[src/rtl/uart_pkg.sv]
// Shared definitions for the memory-mapped UART transmitter:
// register offsets, STATUS bit positions and FSM encoding.
package uart_pkg;

    localparam logic [1:0] OFF_TXDATA  = 2'd0;
    localparam logic [1:0] OFF_STATUS  = 2'd1;
    localparam logic [1:0] OFF_BAUDDIV = 2'd2;

    localparam int unsigned STAT_FULL  = 0;
    localparam int unsigned STAT_EMPTY = 1;
    localparam int unsigned STAT_BUSY  = 2;
    localparam int unsigned STAT_OVF   = 3;
    localparam int unsigned STAT_IRQ   = 4;

    typedef enum logic [1:0] {
        StIdle  = 2'd0,
        StStart = 2'd1,
        StData  = 2'd2,
        StStop  = 2'd3
    } uart_state_e;

    // A divider of zero would never reach a bit boundary, so run it as one.
    function automatic logic [15:0] eff_div(input logic [15:0] div);
        return (div == 16'd0) ? 16'd1 : div;
    endfunction

endpackage

[src/rtl/sync_fifo.sv]
// Synchronous FIFO with count-derived full/empty; a push and a pop in the
// same cycle while full is accepted.
module sync_fifo #(
    parameter int unsigned WIDTH = 8,
    parameter int unsigned DEPTH = 8
) (
    input  logic             clk,
    input  logic             areset,
    input  logic             push,
    input  logic             pop,
    input  logic [WIDTH-1:0] din,
    output logic [WIDTH-1:0] dout,
    output logic             full,
    output logic             empty
);

    localparam int unsigned PtrW = $clog2(DEPTH);
    localparam int unsigned CntW = PtrW + 1;
    localparam logic [CntW-1:0] FullCnt = CntW'(DEPTH);

    logic [WIDTH-1:0] mem_q [DEPTH];
    logic [PtrW-1:0]  wr_ptr_q, rd_ptr_q;
    logic [CntW-1:0]  count_q;
    logic             do_push, do_pop;

    assign full    = count_q == FullCnt;
    assign empty   = count_q == '0;
    assign do_pop  = pop & ~empty;
    assign do_push = push & (~full | do_pop);
    assign dout    = mem_q[rd_ptr_q];

    always_ff @(posedge clk or posedge areset) begin
        if (areset) begin
            wr_ptr_q <= '0;
            rd_ptr_q <= '0;
            count_q  <= '0;
        end else begin
            if (do_push) wr_ptr_q <= wr_ptr_q + PtrW'(1);
            if (do_pop)  rd_ptr_q <= rd_ptr_q + PtrW'(1);
            case ({do_push, do_pop})
                2'b10:   count_q <= count_q + CntW'(1);
                2'b01:   count_q <= count_q - CntW'(1);
                default: count_q <= count_q;
            endcase
        end
    end

    always_ff @(posedge clk) begin
        if (do_push) mem_q[wr_ptr_q] <= din;
    end

endmodule

[src/rtl/uart_tx_mmio.sv]
// Memory-mapped 8N1 UART transmitter: store port pushes bytes into a TX FIFO,
// a bit-timer FSM serialises them on tx.
module uart_tx_mmio #(
    parameter logic [31:0] BASE_ADDR   = 32'h0000_0400,
    parameter int unsigned FIFO_DEPTH  = 8,
    parameter logic [15:0] DEFAULT_DIV = 16'd868
) (
    input  logic        clk,
    input  logic        areset,
    input  logic        WE,
    input  logic [31:0] A,
    input  logic [31:0] WD,
    output logic [31:0] RD,
    output logic        sel,
    output logic        tx,
    output logic        irq
);

    import uart_pkg::*;

    logic [1:0]  off;
    logic        wr_en, push, pop, load;
    logic        fifo_full, fifo_empty;
    logic [7:0]  fifo_dout;
    logic [15:0] baud_q, baud_d;
    logic        ovf_q, ovf_d;
    uart_state_e state_q, state_d;
    logic [15:0] div_q, div_d, cnt_q, cnt_d;
    logic [2:0]  bit_cnt_q, bit_cnt_d;
    logic [7:0]  shift_q, shift_d;
    logic        tx_q, tx_d, irq_q, irq_d;
    logic        busy, bit_end;
    logic        unused_bits;

    assign sel         = A[31:4] == BASE_ADDR[31:4];
    assign off         = A[3:2];
    assign wr_en       = WE & sel;
    assign push        = wr_en & (off == OFF_TXDATA);
    assign busy        = state_q != StIdle;
    assign bit_end     = cnt_q == div_q - 16'd1;
    assign tx          = tx_q;
    assign irq         = irq_q;
    assign unused_bits = ^{WD[31:16], A[1:0]};

    sync_fifo #(
        .WIDTH (8),
        .DEPTH (FIFO_DEPTH)
    ) u_fifo (
        .clk    (clk),
        .areset (areset),
        .push   (push),
        .pop    (pop),
        .din    (WD[7:0]),
        .dout   (fifo_dout),
        .full   (fifo_full),
        .empty  (fifo_empty)
    );

    always_comb begin
        baud_d = baud_q;
        ovf_d  = ovf_q;
        if (wr_en && off == OFF_BAUDDIV) baud_d = WD[15:0];
        if (wr_en && off == OFF_STATUS && WD[STAT_OVF]) begin
            ovf_d = 1'b0;
        end else if (push && fifo_full && !pop) begin
            ovf_d = 1'b1;
        end
    end

    always_comb begin
        state_d   = state_q;
        div_d     = div_q;
        cnt_d     = cnt_q;
        bit_cnt_d = bit_cnt_q;
        shift_d   = shift_q;
        tx_d      = tx_q;
        pop       = 1'b0;
        load      = 1'b0;
        irq_d     = fifo_empty & ~busy;

        case (state_q)
            StIdle: begin
                if (!fifo_empty) load = 1'b1;
            end
            StStart: begin
                cnt_d = cnt_q + 16'd1;
                if (bit_end) begin
                    cnt_d     = '0;
                    tx_d      = shift_q[0];
                    shift_d   = shift_q >> 1;
                    bit_cnt_d = '0;
                    state_d   = StData;
                end
            end
            StData: begin
                cnt_d = cnt_q + 16'd1;
                if (bit_end) begin
                    cnt_d = '0;
                    if (bit_cnt_q == 3'd7) begin
                        tx_d    = 1'b1;
                        state_d = StStop;
                    end else begin
                        bit_cnt_d = bit_cnt_q + 3'd1;
                        tx_d      = shift_q[0];
                        shift_d   = shift_q >> 1;
                    end
                end
            end
            StStop: begin
                cnt_d = cnt_q + 16'd1;
                if (bit_end) begin
                    cnt_d   = '0;
                    state_d = StIdle;
                    if (!fifo_empty) load = 1'b1;
                end
            end
            default: state_d = StIdle;
        endcase

        // Divider is captured per frame so BAUDDIV writes never disturb a frame in flight.
        if (load) begin
            pop     = 1'b1;
            shift_d = fifo_dout;
            div_d   = eff_div(baud_q);
            cnt_d   = '0;
            tx_d    = 1'b0;
            state_d = StStart;
        end
    end

    always_ff @(posedge clk or posedge areset) begin
        if (areset) begin
            baud_q    <= DEFAULT_DIV;
            ovf_q     <= 1'b0;
            state_q   <= StIdle;
            div_q     <= eff_div(DEFAULT_DIV);
            cnt_q     <= '0;
            bit_cnt_q <= '0;
            shift_q   <= '0;
            tx_q      <= 1'b1;
            irq_q     <= 1'b1;
        end else begin
            baud_q    <= baud_d;
            ovf_q     <= ovf_d;
            state_q   <= state_d;
            div_q     <= div_d;
            cnt_q     <= cnt_d;
            bit_cnt_q <= bit_cnt_d;
            shift_q   <= shift_d;
            tx_q      <= tx_d;
            irq_q     <= irq_d;
        end
    end

    always_comb begin
        RD = '0;
        if (sel) begin
            case (off)
                OFF_STATUS: begin
                    RD[STAT_IRQ]   = irq_q;
                    RD[STAT_OVF]   = ovf_q;
                    RD[STAT_BUSY]  = busy;
                    RD[STAT_EMPTY] = fifo_empty;
                    RD[STAT_FULL]  = fifo_full;
                end
                OFF_BAUDDIV: RD = {16'd0, baud_q};
                default:     RD = '0;
            endcase
        end
    end

endmodule
[config.mk]
export PLATFORM = ihp-sg13g2
export DESIGN_NAME = uart_tx_mmio
export DESIGN_NICKNAME = d
export VERILOG_FILES = /design/src/rtl/uart_pkg.sv /design/src/rtl/sync_fifo.sv /design/src/rtl/uart_tx_mmio.sv
export SDC_FILE = /design/constraint.sdc
export NUM_CORES = 1
export LEC_CHECK = 0
export BUFFER_PORTS_ARGS = -buffer_cell sg13g2_buf_1
export CORE_ASPECT_RATIO = 0.8
export CORE_MARGIN = 22
export CORE_UTILIZATION = 39
export CTS_CLUSTER_SIZE = 6
export DETAILED_ROUTE_END_ITERATION = 8
export PLACE_DENSITY = 0.65
export SKIP_LAST_GASP = 1
export SYNTH_ARGS = -nofsm -noshare
export SYNTH_HDL_FRONTEND = slang
export SYNTH_SLANG_ARGS = --single-unit
[constraint.sdc]
create_clock -name clk -period 3.3 [get_ports clk]
set_input_delay 0.66 -clock clk [delete_from_list [all_inputs] [get_ports clk]]
set_output_delay 0.66 -clock clk [all_outputs]
set_load 0.005 [all_outputs]
==> results of run 1 <==
-- worst reg2reg max path, stage delays in order (launching register included) --
cell and delay, ps:
dfrbpq_1 210, nor2_2 160, nand3_1 260, or4_1 280, a21oi_2 80, and4_1 190
nand4_1 220, a21oi_2 240, nand4_1 400, buf_2 220, mux2_1 150
-- cells in the final DEF, fill, tap and decap left out --
| cell | count |
|---|---|
| nand2_1 | 37 |
| a21oi_2 | 2 |
| xor2_1 | 15 |
| a21o_1 | 3 |
| inv_1 | 37 |
| mux2_1 | 97 |
| dfrbpq_1 | 138 |
| or3_1 | 1 |
| buf_8 | 33 |
| tielo | 16 |
| and4_1 | 8 |
| nor4_1 | 12 |
| buf_1 | 114 |
| a22oi_1 | 11 |
| buf_16 | 16 |
| nand3_1 | 15 |
| nor3_1 | 22 |
| o21ai_1 | 26 |
| nand4_1 | 16 |
| nand2b_1 | 6 |
| tiehi | 64 |
| nor2_1 | 47 |
| a21oi_1 | 26 |
| and3_1 | 8 |
| or2_1 | 3 |
| a221oi_1 | 1 |
| nor2_2 | 2 |
| nor2b_1 | 14 |
| mux4_1 | 16 |
| mux2_2 | 1 |
| and2_1 | 12 |
| buf_2 | 1 |
| nor4_2 | 4 |
| or4_1 | 6 |
| nand3b_1 | 3 |
| xnor2_1 | 22 |
-- cell families after synthesis --
kind of cell,synth area share (%)
compound gates,5.10
xor+xnor,4.07
buf+inv,5.94
flops,51.3
mux,18.1
other cells,0.110
simple gates,15.4
-- cell type report --
class | count | area share, %
Clock inverter | 10 | 0.351
Timing Repair Buffer | 115 | 5.39
Tie cell | 80 | 3.74
Inverter | 27 | 0.947
Clock buffer | 49 | 9.69
Multi-Input combinational cell | 436 | 36.3
Sequential cell | 138 | 43.6
-- worst max path at each step --
stage,to,depth (start not counted)
2_1_floorplan,RD[11],8
3_3_place_gp,u_fifo.mem_q[7][3],10
3_5_place_dp,u_fifo.mem_q[7][1],10
4_1_cts,RD[9],9
5_1_grt,RD[9],9
6_report,RD[7],9
-- power by group --
| part | switching [mW] | internal (mW) |
|---|---|---|
| logic | 0.0390 | 0.0138 |
| clock network | 0.627 | 1.44 |
| registers | 0.00000355 | 2.25 |
-- metrics by stage --
stage	hold WS [ps]	instance area [µm²]	utilization, %	total power [mW]
2_1_floorplan	267	13800	-	2.30
3_3_place_gp	282	14000	41.8	2.32
3_5_place_dp	286	14000	41.8	2.32
4_1_cts	293	15500	46.5	4.39
5_1_grt	311	15500	46.5	4.48
6_report	297	15500	46.5	4.38
-- layer usage --
layer	track usage, %	up-vias	routed length (µm)
Metal1	-	2750	-
Metal2	15.5	2341	12700
Metal3	10.3	58	11000
Metal4	0	0	364
Metal5	0	-	0
-- registers in the layout (all words and copies together), names as in the netlist, 2 cells and up --
| name | cells |
|---|---|
| u_fifo.mem_q | 64 |
| baud_q | 16 |
| cnt_q | 16 |
| div_q | 16 |
| shift_q | 8 |
| u_fifo.count_q | 4 |
| bit_cnt_q | 3 |
| u_fifo.rd_ptr_q | 3 |
| u_fifo.wr_ptr_q | 3 |
| state_q | 2 |
==> results.py, run 1 <==
metrics = {
    "clock_tree": {
        "clk_path_buf_depth": 3,
        "clk_latency_ps": 370,
        "htree_levels": 5,
        "cts_resized": 0,
        "holdBufCountCts": 0,
        "cts_tree": "done",
        "root_buffer": "buf_8",
        "clk_pin_slew_ps": 20,
        "clock-sinks": 138,
        "cts_setup_buffers": 0,
        "numCtsBuffers": 49,
    },
    "floorplan": {
        "die_x_um": 250,
        "tap_cells": 0,
        "num_rows": 43,
        "start_util_pct": 39.5,
        "ios": 102,
        "fp.dieArea_um2": 52000,
        "die_h_um": 208,
        "coreArea_um2": 33400,
    },
    "timing": {
        "worst_slew_pin_slew_ps": 396,
        "fin_crit_ps": 2630,
        "max_slew_margin_pct": 84.2,
        "fin_tns_setup_ps": 0,
        "fin_ws_ps": 667,
        "setup_viol": 0,
        "rsz0062_at_grt": "no",
        "fin_crit_sh_pct": 79.8,
        "finalHoldViolCount": 0,
        "fmax_mhz": 380,
        "finalMaxSlewViolations": 0,
        "drv_fanout": 1,
        "fin_skew_ps": 14.1,
    },
    "logic_synthesis": {
        "ys_types": 36,
        "post-synth-top-count-cell": "dfrbpq_1",
        "syn_inst": 675,
        "yosysWarnings": 1,
        "synth_top_area_share_pct": 51.3,
        "synth-seq-cells": 138,
        "netlist.top_cell.by_area": "dfrbpq_1",
        "synth_area_leaders": "dfrbpq_1 51%, mux2_1 13%, mux4_1 4.6%, buf_1 2.6%, nor2_1 2.6%",
        "yosysSeqAreaShare_pct": 51.3,
        "synth_common_cells": "138 x dfrbpq_1, 97 x mux2_1, 47 x buf_1, 47 x nor2_1, 37 x nand2_1",
        "postSynthAreaPerCell_um2": 19.5,
        "ys.flop_type": "dfrbpq_1",
        "syn_area_um2": 13200,
    },
    "status": {
        "violations": "max-fanout violations",
        "status": "finished, violations left",
    },
    "layout": {
        "n_antenna_cell": 0,
        "finalNonFillerCells": 855,
        "synthToLayoutAreaGrowth_pct": 17.6,
        "fin_nets": 914,
        "fillCellCount": 1903,
        "register_area_um2": 6760,
        "multi_input_area_um2": 5630,
        "layout-drive-gt1-share_pct": 6.90,
    },
    "worst_setup_path": {
        "cp_max_fo": 6,
        "crit_arrival_ps": 1970,
        "worstReg2RegEnd": "u_fifo.mem_q[7][3]",
        "cpMaxStageDelayCell": "nand4_1",
        "crit_type": "in -> out",
        "r2r_start": "div_q[0]",
        "crit_path_start_kind": "primary input",
        "cpPeakStageDelay_ps": 390,
        "startpoint": "A[10]",
        "critPathCaptureType": "primary output",
        "cpMostUsedCell": "buf_1",
        "crit_buf_inv": 4,
        "ff2ff_setup_slack_ps": 760,
        "cp_cell_sequence": "buf_1, inv_1, nor4_1, nand4_1, nor2_1, buf_1, nand2_1, nor2_1, buf_1",
        "r2r_cells": 10,
        "critPathRequiredTime_ps": 2640,
        "cp_top_family": "simple AND/OR/NAND/NOR gates",
    },
    "drt": {
        "drc": 0,
        "ant_nets": 0,
        "dr.pass1.iters": 4,
        "drt-total-wl_um": 24000,
        "viasPerCell": 6.02,
        "via_count": 5149,
        "drt_iter0_drc": 240,
        "wl_per_cell_um": 28.1,
    },
    "run": {
        "cap_viol_max_count": 0,
    },
    "placed_design": {
        "gp_congestion": 0.508,
        "port_buffers": 67,
        "dpl.cell_count": 796,
        "pre_cts_ws_ps": 573,
        "hpwl_um": 17800,
    },
    "grt": {
        "grt_util_all_layers_pct": 6.30,
        "overflow": 0,
        "grt_max_degree": 17,
        "grt_pass1_vias": 5454,
        "grt_pass1_wl_um": 37400,
        "grt_antenna_before_repair": 0,
    },
    "power": {
        "p_leak_nw": 1210,
        "power.density_nw_per_um2": 282,
        "ir_drop_mv": 5.47,
    },
    "min_path": {
        "min_path_cells": 2,
        "hold_start": "ovf_q",
        "worstHoldEndpoint": "ovf_q",
        "hp-class": "reg -> reg",
    },
}
No activity file was read; power rests on OpenSTA's default activity.
==> run 2, diff against run 1 <==
--- a/config.mk
+++ b/config.mk
@@ -5,13 +5,14 @@
 export SDC_FILE = /design/constraint.sdc
 export NUM_CORES = 1
 export LEC_CHECK = 0
+export ABC_AREA = 1
 export BUFFER_PORTS_ARGS = -buffer_cell sg13g2_buf_1
 export CORE_ASPECT_RATIO = 0.8
 export CORE_MARGIN = 22
 export CORE_UTILIZATION = 39
 export CTS_CLUSTER_SIZE = 6
 export DETAILED_ROUTE_END_ITERATION = 8
-export PLACE_DENSITY = 0.65
+export PLACE_DENSITY = 0.68
 export SKIP_LAST_GASP = 1
 export SYNTH_ARGS = -nofsm -noshare
 export SYNTH_HDL_FRONTEND = slang
==> constraint.sdc (replaced) <==
create_clock -name clk -period 2.4 [get_ports clk]
set_input_delay 0.48 -clock clk [delete_from_list [all_inputs] [get_ports clk]]
set_output_delay 0.48 -clock clk [all_outputs]
set_load 0.005 [all_outputs]
==> results.py, run 2 <==
metrics = {
    "min_path": {
        "hp-class": "in -> reg",
    },
    "clock_tree": {
        "holdBufCountCts": 0,
        "root_buffer": "buf_8",
        "cts_tree": "done",
        "clock-sinks": 138,
        "htree_levels": 5,
        "numCtsBuffers": 49,
        "clk_latency_ps": 370,
        "clk_pin_slew_ps": 30,
        "clk_path_buf_depth": 3,
    },
    "drt": {
        "drt_iter0_drc": 191,
        "wl_per_cell_um": 23.1,
        "via_count": 6187,
        "ant_nets": 0,
        "wl_metal3_um": 12300,
        "metal4WireLength_um": 436,
        "wl_metal2_um": 13300,
        "viasPerCell": 5.48,
        "dr.pass1.iters": 5,
        "drt-total-wl_um": 26100,
        "drc": 0,
    },
    "timing": {
        "max_slew_margin_pct": 89.0,
        "drv_fanout": 1,
        "fin_ws_ps": -26.2,
        "fmax_mhz": 412,
        "fin_crit_ps": 2430,
        "setup_viol": 5,
        "finalMaxSlewViolations": 0,
        "fin_skew_ps": 5.20,
        "finalHoldViolCount": 0,
        "worst_slew_pin_slew_ps": 275,
        "worst_hold_slack_ps": 262,
        "rsz0062_at_grt": "yes",
        "fin_crit_sh_pct": 101,
    },
    "placed_design": {
        "pre_cts_ws_ps": -112,
        "gp_congestion": 0.546,
        "hpwl_um": 19700,
        "placed_cell_area_um2": 14300,
        "port_buffers": 67,
    },
    "run": {
        "cap_viol_max_count": 0,
    },
    "worst_setup_path": {
        "crit_buf_inv": 3,
        "crit_type": "reg -> reg",
        "crit_arrival_ps": 2650,
        "cpMaxStageDelayCell": "dfrbpq_2",
        "cp_cell_sequence": "nor2_2, nand3_1, nor3_2, nand3_1, buf_2, nor2_1, nand3_1, nand2_1, nand3_1, nand2_1, nand3_1, nor2b_2, nand3_1, nand2_2, nand3_1, nand2_2, nand2_2, nor2_2, nand3_1, buf_4, buf_8, o21ai_1",
        "cpPeakStageDelay_ps": 180,
        "crit_path_start_kind": "register",
        "critPathCaptureType": "register",
        "cp_max_fo": 4,
        "critPathRequiredTime_ps": 2620,
        "cpMostUsedCell": "nand3_1",
        "cp_top_family": "simple AND/OR/NAND/NOR gates",
    },
    "layout": {
        "final_area_um2": 16600,
        "layout-drive-gt1-share_pct": 12.1,
        "largest-register": "u_fifo.mem_q",
        "final_common_cell": "nand2_1",
        "n_antenna_cell": 0,
        "utilization_pct": 50.1,
        "fillCellCount": 1899,
        "multi_input_area_um2": 5300,
        "synthToLayoutAreaGrowth_pct": 27.5,
        "register_area_um2": 6760,
        "fin_nets": 1187,
        "final_cell_mix": "155 x nand2_1, 144 x buf_1, 136 x dfrbpq_1",
        "largest_reg_flops": 64,
    },
    "logic_synthesis": {
        "ys.flop_type": "dfrbpq_1",
        "synth-seq-cells": 138,
        "post-synth-top-count-cell": "nand2_1",
        "yosysWarnings": 1,
        "ys_types": 34,
        "synth_top_area_share_pct": 51.8,
        "yosysSeqAreaShare_pct": 51.8,
        "syn_inst": 860,
        "netlist.top_cell.by_area": "dfrbpq_1",
        "synth_common_cells": "169 x nand2_1, 138 x dfrbpq_1, 107 x o21ai_1",
        "postSynthAreaPerCell_um2": 15.2,
        "synth_area_leaders": "dfrbpq_1 52%, nand2_1 9.4%, o21ai_1 7.4%, nand3_1 3.8%, inv_1 3.6%",
        "syn_area_um2": 13000,
    },
    "floorplan": {
        "start_util_pct": 39.3,
        "num_rows": 43,
        "ios": 102,
        "coreArea_um2": 33200,
        "fp.dieArea_um2": 51600,
        "die_x_um": 248,
        "die_h_um": 208,
        "tap_cells": 0,
    },
    "power": {
        "ir_drop_mv": 11.6,
        "power.density_nw_per_um2": 361,
        "power_mw": 5.99,
        "p_leak_nw": 1140,
    },
    "status": {
        "status": "finished, violations left",
        "violations": "max-fanout violations, negative setup slack",
    },
    "grt": {
        "grt_util_all_layers_pct": 6.67,
        "grt_antenna_before_repair": 0,
        "grt_pass1_wl_um": 40100,
        "grt_max_degree": 17,
        "overflow": 0,
        "grt_pass1_vias": 6240,
    },
}
## run 2: path summary, 6_finish.rpt
| path | slack, ps | start | cells after the start | to |
|---|---|---|---|---|
| worst max-delay path | -30 | div_q[0] | 22 | u_fifo.mem_q[4][4] |
| worst min-delay path | 260 | WD[9] | 2 | baud_q[9] |
| worst max register to register | -30 | div_q[0] | 22 | u_fifo.mem_q[4][4] |
| worst min register to register | 280 | shift_q[0] | 1 | tx |
| max in group asynchronous | 1420 | areset | 4 | cnt_q[8] |
| min in group asynchronous | 650 | areset | 3 | cnt_q[2] |
## run 2: metrics by stage
step	setup TNS [ps]	std cells
6_report	-40.8	1128
5_1_grt	-15520	1128
4_1_cts	-361	1116
3_5_place_dp	-2750	1040
3_3_place_gp	-1080	1040
2_1_floorplan	0	938
## run 2: layout make-up
| cell class | count | share of cell area, % |
|---|---|---|
| Timing Repair Buffer | 189 | 11.5 |
| Multi-Input combinational cell | 573 | 31.9 |
| Clock inverter | 10 | 0.327 |
| Clock buffer | 49 | 9.05 |
| Sequential cell | 138 | 40.7 |
| Tie cell | 80 | 3.49 |
| Inverter | 89 | 3.08 |
## run 2: cell families (layout without fill, tap and decap cells)
logic type	Yosys count	in the layout	synth area share, %
flip-flops	138	138	51.8
XOR/XNOR	28	28	3.12
buffers and inverters	147	337	8.20
AO/OA/AOI/OAI	164	164	11.8
other	2	80	0.111
multiplexers	6	6	0.835
AND/OR/NAND/NOR	375	375	24.1
## run 2: where the power goes
| part | internal [mW] | switching (mW) |
|---|---|---|
| clock | 1.98 | 0.837 |
| combinational | 0.0188 | 0.0593 |
| sequential | 3.09 | 0.00000000986 |
## run 2: timing repair
action                                  4_1_cts  5_1_grt
resized for setup                            23       72
setup buffers                                18       12
pin swaps                                     7        6
endpoints found under the setup margin       81      114
## run 2: per-layer routing
layer	up-vias	global-route usage (%)	share of wire (%)
Metal3	70	11.7	47
Metal5	-	0	0.20
Metal1	3367	-	-
Metal4	3	0	1.7
Metal2	2747	15.4	51
